`config.mk`:
```
export PLATFORM = ihp-sg13g2
export DESIGN_NAME = cpu_sequencer
export DESIGN_NICKNAME = d
export VERILOG_FILES = /design/src/rtl/cpu_sequencer.sv
export SDC_FILE = /design/constraint.sdc
export NUM_CORES = 1
export LEC_CHECK = 0
export BUFFER_PORTS_ARGS = -buffer_cell sg13g2_buf_1
export CAP_MARGIN = 10
export CORE_UTILIZATION = 39
export CTS_BUF_LIST = sg13g2_buf_4
export DETAILED_ROUTE_END_ITERATION = 12
export HOLD_SLACK_MARGIN = 0.02
export PLACE_DENSITY = 0.6
export SETUP_SLACK_MARGIN = 0.2
export SYNTH_ARGS = -nofsm -noshare
export SYNTH_HDL_FRONTEND = slang
export SYNTH_SLANG_ARGS = --single-unit
```
`constraint.sdc`:
```
create_clock -name clock -period 2.3 [get_ports clock]
set_clock_uncertainty 0.1 [all_clocks]
set_input_delay 0.115 -clock clock [delete_from_list [all_inputs] [get_ports clock]]
set_output_delay 0.115 -clock clock [all_outputs]
set_load 0.1 [all_outputs]
```
`src/rtl/cpu_sequencer.sv`:
```
// ---------------------------------------------------------------------------
// cpu_sequencer
//
// Purpose:
//   Walks the user through one register-file operation entered on switches
//   and a pushbutton: opcode, then register A, then register B. It then
//   runs the shared ALU, writes the result back into register A, and holds
//   the result for the display logic. This block owns the 8x8-bit register
//   file.
//
// Optional feature macro:
//   DEBOUNCE_EN - when defined, a press is accepted only once the
//                 synchronised button has been stable for DEBOUNCE_CYCLES
//                 cycles. Short glitches are then rejected.
//
// Ports:
//   clock     in   1  system clock, rising-edge active
//   reset_n   in   1  synchronous active-low reset
//   setButton in   1  active-low pushbutton, asynchronous to clock
//   inputs    in   4  switch value captured on a press
//   readSel   in   3  register index for the display view
//   readData  out  8  combinational view of regfile[readSel]
//   state     out  3  current FSM state code
//   opCode    out  4  latched opcode
//   regA      out  3  latched destination / first-operand index
//   regB      out  3  latched second-operand index
//   result    out  8  last ALU result
//   carry     out  1  carry / borrow flag
//   zero      out  1  zero flag
//   badOp     out  1  last executed opcode was reserved (8..15)
//   busy      out  1  high while in EXEC and WB
//   done      out  1  one-cycle pulse on entry to SHOW
// ---------------------------------------------------------------------------
module cpu_sequencer #(
  parameter int         NUM_REGS  = 8,
  parameter logic [7:0] REG_RESET = 8'h01
`ifdef DEBOUNCE_EN
  ,
  parameter int         DEBOUNCE_CYCLES = 16
`endif
) (
  input  logic       clock,
  input  logic       reset_n,
  input  logic       setButton,
  input  logic [3:0] inputs,
  input  logic [2:0] readSel,
  output logic [7:0] readData,
  output logic [2:0] state,
  output logic [3:0] opCode,
  output logic [2:0] regA,
  output logic [2:0] regB,
  output logic [7:0] result,
  output logic       carry,
  output logic       zero,
  output logic       badOp,
  output logic       busy,
  output logic       done
);

  typedef enum logic [2:0] {
    ST_OP   = 3'd0,
    ST_RA   = 3'd1,
    ST_RB   = 3'd2,
    ST_EXEC = 3'd3,
    ST_WB   = 3'd4,
    ST_SHOW = 3'd5
  } state_e;

  state_e      state_q;
  logic [3:0]  opCode_q;
  logic [2:0]  regA_q;
  logic [2:0]  regB_q;
  logic [7:0]  result_q;
  logic        carry_q;
  logic        zero_q;
  logic        badOp_q;
  logic        done_q;
  logic [8:0]  aluSum_q;
  logic [8:0]  aluSum_d;
  logic [7:0]  regs_q [NUM_REGS];

  logic        sync1_q;
  logic        sync2_q;
  logic        sync2Prev_q;
  logic        press;

  logic [7:0]  opA;
  logic [7:0]  opB;

  // Two-flop synchronizer for the asynchronous button, plus one more stage
  // so a falling edge of the synchronised level can be seen. The button
  // idles high, so every stage resets to 1 and no press appears after
  // reset.
  always_ff @(posedge clock) begin
    if (!reset_n) begin
      sync1_q     <= 1'b1;
      sync2_q     <= 1'b1;
      sync2Prev_q <= 1'b1;
    end else begin
      sync1_q     <= setButton;
      sync2_q     <= sync1_q;
      sync2Prev_q <= sync2_q;
    end
  end

`ifdef DEBOUNCE_EN
  localparam int CNT_W = $clog2(DEBOUNCE_CYCLES + 1);
  localparam logic [CNT_W-1:0] CNT_FULL = CNT_W'(DEBOUNCE_CYCLES);

  logic [CNT_W-1:0] stableCnt_q;
  logic             dbLevel_q;
  logic             stableNow;

  // The counter measures how long sync2 has held its value. It restarts on
  // any change and saturates at CNT_FULL. Once it is full, the debounced
  // level follows sync2. A press is the debounced level going high-to-low,
  // so the low level must persist for the full window first.
  assign stableNow = (stableCnt_q == CNT_FULL) && (sync2_q == sync2Prev_q);

  always_ff @(posedge clock) begin
    if (!reset_n) begin
      stableCnt_q <= CNT_FULL;
      dbLevel_q   <= 1'b1;
    end else begin
      if (sync2_q != sync2Prev_q) begin
        stableCnt_q <= '0;
      end else if (stableCnt_q != CNT_FULL) begin
        stableCnt_q <= stableCnt_q + CNT_W'(1);
      end
      if (stableNow) begin
        dbLevel_q <= sync2_q;
      end
    end
  end

  assign press = stableNow & dbLevel_q & ~sync2_q;
`else
  // A press is a single-cycle pulse on the falling edge of the
  // synchronised button, so holding the button gives one press.
  assign press = sync2Prev_q & ~sync2_q;
`endif

  // The ALU works on the latched operand indices. Its result is captured
  // in EXEC as a 9-bit value: bit 8 carries the carry/borrow out.
  assign opA = regs_q[regA_q];
  assign opB = regs_q[regB_q];

  always_comb begin
    aluSum_d = '0;
    case (opCode_q[2:0])
      3'd0: aluSum_d = {1'b0, opA} + {1'b0, opB};
      3'd1: aluSum_d = {1'b0, opA} - {1'b0, opB};
      3'd2: aluSum_d = {1'b0, opA & opB};
      3'd3: aluSum_d = {1'b0, opA | opB};
      3'd4: aluSum_d = {1'b0, opA ^ opB};
      3'd5: aluSum_d = {1'b0, opB};
      3'd6: aluSum_d = {opA[7], opA[6:0], 1'b0};
      3'd7: aluSum_d = {opA[0], 1'b0, opA[7:1]};
    endcase
  end

  // Main sequencer. Reset is checked first, so it wins over a press in the
  // same cycle. Presses outside OP/RA/RB/SHOW are dropped, not queued.
  // Reserved opcodes (bit 3 set) only raise badOp. They leave the register
  // file, the result and the flags untouched.
  always_ff @(posedge clock) begin
    if (!reset_n) begin
      state_q  <= ST_OP;
      opCode_q <= '0;
      regA_q   <= '0;
      regB_q   <= '0;
      result_q <= '0;
      carry_q  <= 1'b0;
      zero_q   <= 1'b0;
      badOp_q  <= 1'b0;
      done_q   <= 1'b0;
      aluSum_q <= '0;
      for (int i = 0; i < NUM_REGS; i++) begin
        regs_q[i] <= REG_RESET;
      end
    end else begin
      done_q <= 1'b0;
      case (state_q)
        ST_OP: begin
          if (press) begin
            opCode_q <= inputs;
            state_q  <= ST_RA;
          end
        end
        ST_RA: begin
          if (press) begin
            regA_q  <= inputs[2:0];
            state_q <= ST_RB;
          end
        end
        ST_RB: begin
          if (press) begin
            regB_q  <= inputs[2:0];
            state_q <= ST_EXEC;
          end
        end
        ST_EXEC: begin
          aluSum_q <= aluSum_d;
          state_q  <= ST_WB;
        end
        ST_WB: begin
          if (opCode_q[3]) begin
            badOp_q <= 1'b1;
          end else begin
            result_q       <= aluSum_q[7:0];
            carry_q        <= aluSum_q[8];
            zero_q         <= (aluSum_q[7:0] == 8'h00);
            badOp_q        <= 1'b0;
            regs_q[regA_q] <= aluSum_q[7:0];
          end
          done_q  <= 1'b1;
          state_q <= ST_SHOW;
        end
        ST_SHOW: begin
          if (press) begin
            state_q <= ST_OP;
          end
        end
        default: begin
          state_q <= ST_OP;
        end
      endcase
    end
  end

  assign readData = regs_q[readSel];
  assign state    = state_q;
  assign opCode   = opCode_q;
  assign regA     = regA_q;
  assign regB     = regB_q;
  assign result   = result_q;
  assign carry    = carry_q;
  assign zero     = zero_q;
  assign badOp    = badOp_q;
  assign done     = done_q;
  assign busy     = (state_q == ST_EXEC) || (state_q == ST_WB);

endmodule

```
# ---- Word level (Yosys, flattened, before mapping)
# Memories as Yosys holds them, arrays and structs flattened. A register that Yosys moved wholly into a read port is not among the register bits.
# Index checks and enable logic that the tools add are counted.
dict set report classes {
  eq_ne 16
  n_bitwise 6
  mux 20
  n_reduce_logical 10
  n_addsub 2
}
# cell n
set ops {}
lappend ops {{9-bit one-hot mux with 8 select lines} 1}
lappend ops {{3-bit 2-to-1 mux} 9}
lappend ops {{3-bit equality test (second input constant)} 6}
lappend ops {{3-bit one-hot mux with 6 select lines} 1}
lappend ops {{3-bit by 2-bit equality test with 1-bit output (second input constant)} 4}
lappend ops {{8-bit by 8-bit adder with 9-bit output} 1}
lappend ops {{8-bit by 8-bit subtractor with 9-bit output} 1}
lappend ops {{8-bit bitwise AND} 1}
lappend ops {{8-bit logical NOT} 1}
lappend ops {{1-bit 2-to-1 mux} 8}
lappend ops {{8-bit 2-to-1 mux} 1}
lappend ops {{2-bit inequality test (second input constant)} 4}
lappend ops {{8-bit bitwise OR} 1}
lappend ops {{2-bit AND reduction} 4}
lappend ops {{8-bit OR reduction} 1}
lappend ops {{8-bit bitwise XOR} 1}
lappend ops {{3-bit by 1-bit equality test with 1-bit output (second input constant)} 2}
lappend ops {{3-bit logical NOT} 2}
lappend ops {{4-bit AND reduction} 1}
lappend ops {{1-bit inverter} 2}
lappend ops {{1-bit bitwise AND} 1}
lappend ops {{1-bit logical OR} 1}
dict set report word_totals {
  output_inout_bits 34
  mem_bits_rw 64
  wordCells 68
  inputBits 10
  memories 1
  register_bits 37
}
# name words word_bits read_ports rd_ports_with_merged_regs wr line
set mem_list {}
lappend mem_list {regs_q 8 8 3 2 8 80} ;# logic [7:0] regs_q [NUM_REGS];

# ---- Logic depth before layout (Yosys ltp)
# Gate-level depths: netlist (run 1).
dict set report logic_depth {
  ltp_word 6
  mapped_depth 15
  mapped_depth_nobuf 10
}

# ---- Worst setup path before layout (run 1)
# No wires, ideal clock.
dict set report synth_timing {
  path_type {register -> register}
  from {reg opCode_q[1] (netlist: opCode[1])}
  to {reg aluSum_q[8]}
  setup_slack_ns 0.077
  n_path_buf 3
  t_arrival_ns 1.996
  synth_period_minus_slack_ns 2.223
  path_stages_with_launch 14
  required_ns 2.073
  cell_sequence {dfrbpq_1 > buf_2 > nor2_1 > buf_4 > nand2_1 > o21ai_1 > xnor2_1 > a221oi_1 > or3_1 > and4_1 > buf_8 > o21ai_1 > a221oi_1 > nor4_2}
}
dict set report synth_via {
  elab_chain_len 2
  elab_cells_between_ends 9
  cone_classes {eq/ne: 7; mux: 1; reduce/logical: 1}
}
# element line
set synth_lines {}
lappend synth_lines {{start: declaration} 70} ;# logic [3:0] opCode_q;
lappend synth_lines {{start signal: assignment} 186} ;# opCode_q <= inputs;
lappend synth_lines {{3-bit equality test (tied with other cells)} 150} ;# case (opCode_q[2:0])
lappend synth_lines {{9-bit one-hot mux with 8 select lines (*)} 150}
lappend synth_lines {{end signal: assignment} 203} ;# aluSum_q <= aluSum_d;
lappend synth_lines {{end: declaration} 78} ;# logic [8:0] aluSum_q;
# Every way passes the cells marked *; elsewhere a longest branch is shown, timed or not.
# A chain may end at the register's enable or synchronous reset.

==> results.yml, run 1 <==
final_layout:
  nets: 1001
  syn_to_final_growth_pct: 12.77
  antenna_cells: 0
  n_fill_cell: 2022
  stdcell_area_um2: 14830
  layout-drive-gt1-share_pct: 7.545
critical_path:
  r2r-end: "aluSum_q[4]$_SDFFE_PN0P_"
  worstRegToRegCells: 17
  arrival_ns: 2.27
  required_ns: 2.39
  worst-setup-path-type: "flip-flop to flip-flop"
  r2r_slack_ns: 0.11
  worst_setup_path_end_kind: "flip-flop"
  start_kind: "flip-flop"
  critPathMaxFanout: 5
  endpoint: "aluSum_q[4]$_SDFFE_PN0P_"
sta:
  maxSlewViolCount: 0
  slew_headroom_pct: 82.62
  period_minus_slack_ns: 2.186
  fin_crit_sh_pct: 95.04
  fmax_mhz: 457.5
  worst_slew_pin_slew_ns: 0.4357
  fin_ws_ns: 0.1140
  setup_viol: 0
  rsz0062_at_grt: "yes"
  drv_fanout: 1
  hold_viol: 0
pwr:
  p_leak_nw: 1206
  finalPower_mw: 3.362
  peakVddDrop_v: 0.003822
  cellPowerDensity_nw_per_um2: 226.7
status:
  violations: "max-fanout violations"
  status: "complete, but fails checks"
clock_network:
  clkLatencyLatePin_ns: 0.32
  cts_root_buffer: "buf_4"
  clk_path_buf_depth: 2
  htreeDepth: 4
  cts_tree: "done"
  cts.sinks: 107
  clkSlewWorstSetupHoldPaths_ns: 0.06
  numCtsBuffers: 17
floorplanning:
  taps: 0
  die_w_um: 218.6
  die_y_um: 218.6
  core-area_um2: 33270
  io_pins: 44
  initial_core_util_pct: 39.53
  rows: 48
  dieArea_um2: 47800
logic_synthesis:
  ys_dominant_reg_cell: "dfrbpq_1"
  syn_area_um2: 13150
  syn_area_per_cell_um2: 16.80
  synth_cell_type_count: 36
  seq_area_frac_synth_pct: 39.86
  synth_seq_cells: 107
  synthCells: 783
  yosysWarnings: 1
detailed_routing:
  wl_per_cell_um: 28.97
  drc: 0
  firstDrtPassIters: 5
  drtAntennaViolNets: 0
  viasPerCell: 6.234
  drtIter0Drc: 287
  drt_wl_total_mm: 28.80
  via_count: 6197
grt:
  grtUsageTotal_pct: 8.061
  grt.overflow.total: 0
  grt_pass1_wl_mm: 43.86
  first_global_vias: 6169
  antenna_found_initial: 0
  grt_max_degree: 17
min_path:
  hp-class: "input pin to flip-flop"
placed_design:
  dpl.hpwl_mm: 22.88
  placed_cell_area_um2: 14090
  port_buffers: 43
  pre_cts_ws_ns: -0.06584
  gp_congestion: 0.4712
run:
  maxCapViolCount: 0
-- worst min-delay path by stage --
stage | from | to | slack, ns | cells after the start
6_report | reset_n | flip-flop | 0.04 | 3
5_1_grt | reset_n | flip-flop | 0.03 | 3
4_1_cts | reset_n | flip-flop | 0.02 | 3
3_5_place_dp | sync1_q$_SDFF_PN1_ | sync2_q$_SDFF_PN1_ | 0.16 | 1
3_3_place_gp | sync1_q$_SDFF_PN1_ | sync2_q$_SDFF_PN1_ | 0.16 | 1
2_1_floorplan | setButton | sync1_q$_SDFF_PN1_ | 0.11 | 1
-- report_power, final --
group | total [mW] | switching [mW] | internal, mW
logic | 0.170 | 0.100 | 0.0696
clock network | 0.704 | 0.425 | 0.278
registers | 2.49 | 0.00376 | 2.48
-- area by class of cell --
type	instances	area (um2)	area share, %
clock buffers	17	246.8	1.664
tie cells	107	776.6	5.235
flip-flops and latches	107	5251	35.40
inverters	21	114.3	0.7706
clock inverters	5	27.22	0.1835
multi-input cells	564	6936	46.76
repair buffers	173	1481	9.982
-- timing repair --
action / 4_1_cts / 5_1_grt
setup buffers: 10 / 15
endpoints found under the hold margin: 11 / 0
endpoints found under the setup margin: 6 / 26
gates resized for setup: 29 / 7
pin swaps: 13 / 10
hold buffers: 5 / 0
-- layer usage --
layer   track usage, %  routed length [um]  up-vias  part of all wire, %
Metal1               -                   -     3228                    -
Metal5               0                   0        -                    0
Metal3           13.26               12960      134                   45
Metal2           19.51               14880     2835                   52
Metal4          0.1104                 951        0                  3.3
-- cells by family after synthesis --
family	share of synthesized area, %
AND/OR/NAND/NOR	19.42
AO/OA/AOI/OAI	13.20
buffers and inverters	7.905
flip-flops	39.86
multiplexers	17.80
XOR/XNOR	1.766
other	0.05518
-- per-stage QoR --
step | setup TNS [ns] | utilization, % | hold slack, ns | instances
after floorplan | 0 | - | 0.1118 | 889
after global placement | 0 | 42.36 | 0.1567 | 942
after detailed placement | -0.1419 | 42.36 | 0.1604 | 942
after CTS | 0 | 44.06 | 0.02461 | 979
after global routing | -0.002382 | 44.58 | 0.02527 | 994
final | 0 | 44.58 | 0.04209 | 994
-- critical path, stage by stage (launching register included) --
cell and delay, ns:
dfrbpq_2 0.26, buf_8 0.10, mux4_1 0.22, mux2_2 0.17, buf_8 0.09, and2_1 0.08, a221oi_1 0.09, buf_2 0.12
buf_2 0.08, buf_1 0.06, buf_2 0.07, buf_1 0.07, buf_1 0.07, nand2_1 0.05, o21ai_1 0.06, xnor2_1 0.15
a21oi_2 0.12, nor2_2 0.06
-- cells in the final DEF, fill, tap and decap left out, types with 11 or more instances in the layout --
| master | n |
|---|---|
| tiehi | 107 |
| nor2_1 | 36 |
| nand2_1 | 105 |
| mux4_1 | 48 |
| nand3_1 | 38 |
| xnor2_1 | 13 |
| mux2_1 | 24 |
| a22oi_1 | 11 |
| nor3_1 | 13 |
| buf_2 | 16 |
| a21oi_1 | 48 |
| a221oi_1 | 17 |
| nor2b_1 | 13 |
| inv_1 | 26 |
| dfrbpq_1 | 102 |
| and2_1 | 19 |
| o21ai_1 | 91 |
| nand2b_1 | 31 |
| buf_1 | 140 |
| buf_4 | 22 |
-- Yosys cell counts (all sizes together), types with 19 or more instances --
cell,number,area share (%)
a21oi,51,3.6
and2,19,1.3
buf,90,7.0
dfrbpq,107,40
inv,21,0.87
mux2,28,3.9
mux4,48,14
nand2,106,5.8
nand2b,31,2.1
nand3,38,2.6
nor2,39,2.2
o21ai,91,6.3
-- state kept, by name (all words and copies together) (netlist names), named ones only --
register / cells
aluSum_q: 9
badOp: 1
carry: 1
done: 1
opCode: 4
regA: 3
regB: 3
regs_q: 64
result: 8
state: 3
sync1_q: 1
sync2Prev_q: 1
sync2_q: 1
zero: 1
(Power assumes the default switching activity.)
==> inputs of run 2 (changes only) <==
--- a/config.mk
+++ b/config.mk
@@ -12,6 +12,7 @@
 export DETAILED_ROUTE_END_ITERATION = 12
 export HOLD_SLACK_MARGIN = 0.02
 export PLACE_DENSITY = 0.6
+export RECOVER_POWER = 100
 export SETUP_SLACK_MARGIN = 0.2
 export SYNTH_ARGS = -nofsm -noshare
 export SYNTH_HDL_FRONTEND = slang
==> results.yml, run 2 (same netlist as run 1, synthesis figures left out) <==
pwr:
  p_int_mw: 2.831
  cellPowerDensity_nw_per_um2: 228.0
  seqPwrFrac_pct: 74.0
  peakVddDrop_v: 0.003854
  power_switching_mw: 0.5313
  switching_share_pct: 15.79
  p_leak_nw: 1209
  clockPowerShare_pct: 21.0
  p_comb_share_pct: 5.1
  finalPower_mw: 3.364
detailed_routing:
  drtAntennaViolNets: 0
  drtIter0Drc: 251
  drt_wl_total_mm: 28.75
  drc: 0
  viasPerCell: 6.237
  wl_per_cell_um: 28.92
  firstDrtPassIters: 5
  via_count: 6200
critical_path:
  cpMaxStageDelayCell: "mux4_1"
  crit_path_cell_trace: "buf_8 > mux4_1 > mux2_1 > or2_1 > a221oi_1 > buf_2 > buf_2 > buf_1 > buf_2 > buf_1 > buf_1 > nand2_1 > o21ai_1 > xnor2_1 > a21oi_2 > nor2_2"
  worst_setup_path_end_kind: "flip-flop"
  worst-setup-path-type: "flip-flop to flip-flop"
  r2r-end: "aluSum_q[4]$_SDFFE_PN0P_"
  critPathMaxFanout: 6
  arrival_ns: 2.28
  worstRegToRegCells: 16
  start_kind: "flip-flop"
  max_stage_delay_ns: 0.22
  r2r_slack_ns: 0.11
  required_ns: 2.39
final_layout:
  antenna_cells: 0
  mostFrequentLayoutCells: "145 x buf_1, 107 x tiehi, 105 x nand2_1, 104 x dfrbpq_1, 91 x o21ai_1"
  final_cell_count_no_fill: 994
  mostFrequentLayoutCell: "buf_1"
  layout-drive-gt1-share_pct: 6.338
  nets: 1001
  syn_to_final_growth_pct: 12.18
  largest_reg_flops: 64
  top_register: "regs_q"
  final_util_pct: 44.35
floorplanning:
  die_y_um: 218.6
  die_w_um: 218.6
  taps: 0
  initial_core_util_pct: 39.53
  core-area_um2: 33270
  dieArea_um2: 47800
  rows: 48
  io_pins: 44
grt:
  antenna_found_initial: 0
  use_metal3_pct: 13.26
  busiest_layer: "Metal2"
  grtUsageTotal_pct: 8.061
  use_metal2_pct: 19.51
  first_global_vias: 6169
  grt.overflow.total: 0
  grtUsagemetal4_pct: 0.1104
  grt_max_degree: 17
  grt_pass1_wl_mm: 43.86
sta:
  drv_fanout: 1
  hold_viol: 0
  period_minus_slack_ns: 2.189
  fmax_mhz: 456.8
  fin_crit_sh_pct: 95.19
  setup-tns-final_ns: 0
  slew_headroom_pct: 82.62
  setup_viol: 0
  rsz0062_at_grt: "yes"
  maxSlewViolCount: 0
  worst_slew_pin_slew_ns: 0.4357
clock_network:
  clk_path_buf_depth: 2
  cts_root_buffer: "buf_4"
  htreeDepth: 4
  clkSlewWorstSetupHoldPaths_ns: 0.06
  cts.sinks: 107
  cts_tree: "done"
  clkLatencyLatePin_ns: 0.32
  numCtsBuffers: 17
placed_design:
  dpl.hpwl_mm: 22.88
  gp_congestion: 0.4712
  post-place-cells: 942
  port_buffers: 43
min_path:
  hp-start: "reset_n"
  hp-class: "input pin to flip-flop"
  min_path_cells: 3
status:
  violations: "max-fanout violations"
  status: "complete, but fails checks"
run:
  maxCapViolCount: 0
## run 2: changes by cell type in the layout (fill, tap and decap cells not counted)
cell	previous run	this run
buf_8	7	5
buf_2	16	14
dfrbpq_2	5	3
dfrbpq_1	102	104
nor3_1	13	17
buf_4	22	21
mux2_1	24	25
mux2_2	4	3
buf_1	140	145
nor3_2	5	1
## run 2: critical path: cells and delay by family (launching register included)
family	cells	cell delay (ns)
AOI/OAI and AO/OA	3	0.34
xor gates and xnor gates	1	0.16
buffers and inverters	7	0.57
DFF	1	0.20
muxes	2	0.42
and+or+nand+nor	3	0.27
## run 2: how the worst max path moves through the flow
stage	cells after the start	slack (ns)	endpoint	start
floorplan	13	0.20	aluSum_q[7]$_SDFFE_PN0P_	flip-flop
global placement	11	0.03	aluSum_q[5]$_SDFFE_PN0P_	flip-flop
detailed placement	11	-0.07	aluSum_q[8]$_SDFFE_PN0P_	flip-flop
CTS	12	0.16	aluSum_q[8]$_SDFFE_PN0P_	flip-flop
global route	13	-0.02	aluSum_q[6]$_SDFFE_PN0P_	flip-flop
finish	16	0.11	aluSum_q[4]$_SDFFE_PN0P_	flip-flop
## run 2: power groups by stage
stage          clock network (mW)  logic [mW]  registers (mW)
5_1_grt                     0.795       0.185            2.48
6_report                    0.706       0.171            2.49
3_5_place_dp                    0       0.160            2.53
4_1_cts                     0.735       0.167            2.49
2_1_floorplan                   0       0.119            2.54
3_3_place_gp                    0       0.160            2.53
## run 2: layout make-up
type	count	area, um2
tie cells	107	776.6
clock buffers	17	246.8
multi-input cells	564	6906
repair buffers	173	1437
inverters	21	114.3
fillers	2029	18510
clock inverters	5	27.22
flip-flops and latches	107	5247
## run 2: through the flow
step                setup WS [ns]  hold WS, ns  cell area (um2)
detailed placement       -0.06584       0.1604            14090
global placement          0.02752       0.1567            14090
CTS                        0.1571      0.02461            14660
finish                     0.1106      0.04188            14750
global route             -0.02377      0.02517            14750
floorplan                  0.2041       0.1118            13920
## run 2: routing by layer
layer / share of wire [%] / up-vias / wire (um)
Metal5: 0 / - / 0
Metal4: 2.9 / 0 / 840
Metal3: 45 / 130 / 12960
Metal2: 52 / 2842 / 14950
Metal1: - / 3228 / -
## run 2: timing repair
| item | 4_1_cts | 5_1_grt |
|---|---|---|
| endpoints found under the hold margin | 11 | 0 |
| pin swaps | 13 | 10 |
| hold buffers | 5 | 0 |
| endpoints found under the setup margin | 6 | 26 |
| setup buffers | 10 | 15 |
| gates resized for setup | 29 | 7 |
==> inputs of run 3 (changes only) <==
--- a/config.mk
+++ b/config.mk
@@ -7,11 +7,13 @@
 export LEC_CHECK = 0
 export BUFFER_PORTS_ARGS = -buffer_cell sg13g2_buf_1
 export CAP_MARGIN = 10
+export CELL_PAD_IN_SITES_DETAIL_PLACEMENT = 0
+export CELL_PAD_IN_SITES_GLOBAL_PLACEMENT = 1
 export CORE_UTILIZATION = 39
 export CTS_BUF_LIST = sg13g2_buf_4
 export DETAILED_ROUTE_END_ITERATION = 12
 export HOLD_SLACK_MARGIN = 0.02
-export PLACE_DENSITY = 0.6
+export PLACE_DENSITY = 0.7
 export RECOVER_POWER = 100
 export SETUP_SLACK_MARGIN = 0.2
 export SYNTH_ARGS = -nofsm -noshare
==> results.yml, run 3 (same netlist as run 1, synthesis figures left out) <==
status:
  status: "complete, but fails checks"
  violations: "max-fanout violations"
final_layout:
  mostFrequentLayoutCell: "buf_1"
  nets: 982
  final_util_pct: 43.60
  mostFrequentLayoutCells: "141 x buf_1, 107 x tiehi, 106 x nand2_1, 103 x dfrbpq_1, 91 x o21ai_1"
  antenna_cells: 0
  stdcell_area_um2: 14500
  layout-drive-gt1-share_pct: 4.103
  n_fill_cell: 2078
  top_register: "regs_q"
  largest_reg_flops: 64
  syn_to_final_growth_pct: 10.28
  final_cell_count_no_fill: 975
placed_design:
  port_buffers: 43
  placed_cell_area_um2: 14050
  gp_congestion: 0.4978
  post-place-cells: 936
  dpl.hpwl_mm: 23.04
pwr:
  peakVddDrop_v: 0.002373
  finalPower_mw: 3.354
  p_leak_nw: 1214
  cellPowerDensity_nw_per_um2: 231.2
floorplanning:
  core-area_um2: 33270
  die_w_um: 218.6
  initial_core_util_pct: 39.53
  die_y_um: 218.6
  rows: 48
  io_pins: 44
  taps: 0
  dieArea_um2: 47800
sta:
  worst_slew_pin_slew_ns: 0.5533
  slew_headroom_pct: 77.93
  fmax_mhz: 456.3
  drv_fanout: 1
  period_minus_slack_ns: 2.191
  maxSlewViolCount: 0
  setup_viol: 0
  fin_crit_sh_pct: 95.28
  rsz0062_at_grt: "yes"
  hold_viol: 0
clock_network:
  cts.sinks: 107
  numCtsBuffers: 17
  clkLatencyLatePin_ns: 0.31
  clk_path_buf_depth: 2
  clkSlewWorstSetupHoldPaths_ns: 0.07
  cts_tree: "done"
  htreeDepth: 4
  cts_root_buffer: "buf_4"
critical_path:
  arrival_ns: 2.28
  required_ns: 2.39
  worst-setup-path-type: "flip-flop to flip-flop"
  start_kind: "flip-flop"
  critPathMaxFanout: 6
  worst_setup_path_end_kind: "flip-flop"
detailed_routing:
  drtAntennaViolNets: 0
  firstDrtPassIters: 4
  wl_per_cell_um: 29.63
  drtIter0Drc: 345
  drt_wl_total_mm: 28.89
  via_count: 6116
  viasPerCell: 6.273
  drc: 0
grt:
  first_global_vias: 6084
  grtUsageTotal_pct: 8.075
  grt.overflow.total: 0
  grt_max_degree: 17
  grt_pass1_wl_mm: 43.73
  antenna_found_initial: 0
run:
  maxCapViolCount: 0
min_path:
  hp-class: "flip-flop to flip-flop"
run 3: cell count changes in the layout (fill, tap and decap cells not counted), sizes merged:
cell,previous run,this run
buf,185,165
dlygate4sd3,5,6
run 3: worst max-delay path, cell delays in order, from the launching register on:
cell and delay [ns]:
dfrbpq_2 0.28, mux4_1 0.26, mux2_2 0.19, o21ai_1 0.17, xnor2_1 0.10, a221oi_1 0.22, or3_1 0.14, and4_2 0.26
o21ai_1 0.09, a221oi_1 0.19, nor4_2 0.08
run 3: metrics by stage:
step                      setup slack (ns)   TNS, ns  hold WS, ns
after CTS                           0.1573         0       0.1744
after global placement             0.05037         0       0.1549
after floorplan                     0.2041         0       0.1118
final                               0.1085         0       0.1698
after global routing              0.003484         0       0.1879
after detailed placement          -0.01393  -0.02684       0.1574
run 3: report_power, final:
part,internal [mW],switching [mW],total [mW]
clock network,0.278,0.413,0.692
registers,2.48,0.00365,2.49
logic,0.0704,0.102,0.173
total,2.83,0.519,3.35
run 3: layer usage:
metal,global-route usage (%),vias up,wire length [um]
Metal1,-,3179,-
Metal2,19.47,2831,14900
Metal3,13.28,106,13240
Metal4,0.1839,0,746
Metal5,0,-,0
run 3: layout make-up:
type	count	area, um2	area share [%]
Clock inverter	5	27.22	0.1876
Tie cell	107	776.6	5.354
Multi-Input combinational cell	564	6866	47.34
Timing Repair Buffer	154	1225	8.444
Sequential cell	107	5249	36.19
Inverter	21	114.3	0.7881
Clock buffer	17	246.8	1.701
run 3: worst paths after layout:
| check | start | endpoint | slack (ns) | depth (start not counted) |
|---|---|---|---|---|
| setup / recovery | flip-flop | aluSum_q[8]$_SDFFE_PN0P_ | 0.11 | 10 |
| hold / removal | sync1_q$_SDFF_PN1_ | sync2_q$_SDFF_PN1_ | 0.17 | 1 |
| setup reg to reg | flip-flop | aluSum_q[8]$_SDFFE_PN0P_ | 0.11 | 10 |
| hold reg to reg | sync1_q$_SDFF_PN1_ | sync2_q$_SDFF_PN1_ | 0.17 | 1 |
run 3: repair_timing:
item,4_1_cts,5_1_grt
gates resized for setup,7,2
setup endpoints to repair,5,5
hold buffers,6,0
setup buffers,4,7
endpoints found under the hold margin,12,0
pin swaps,6,6
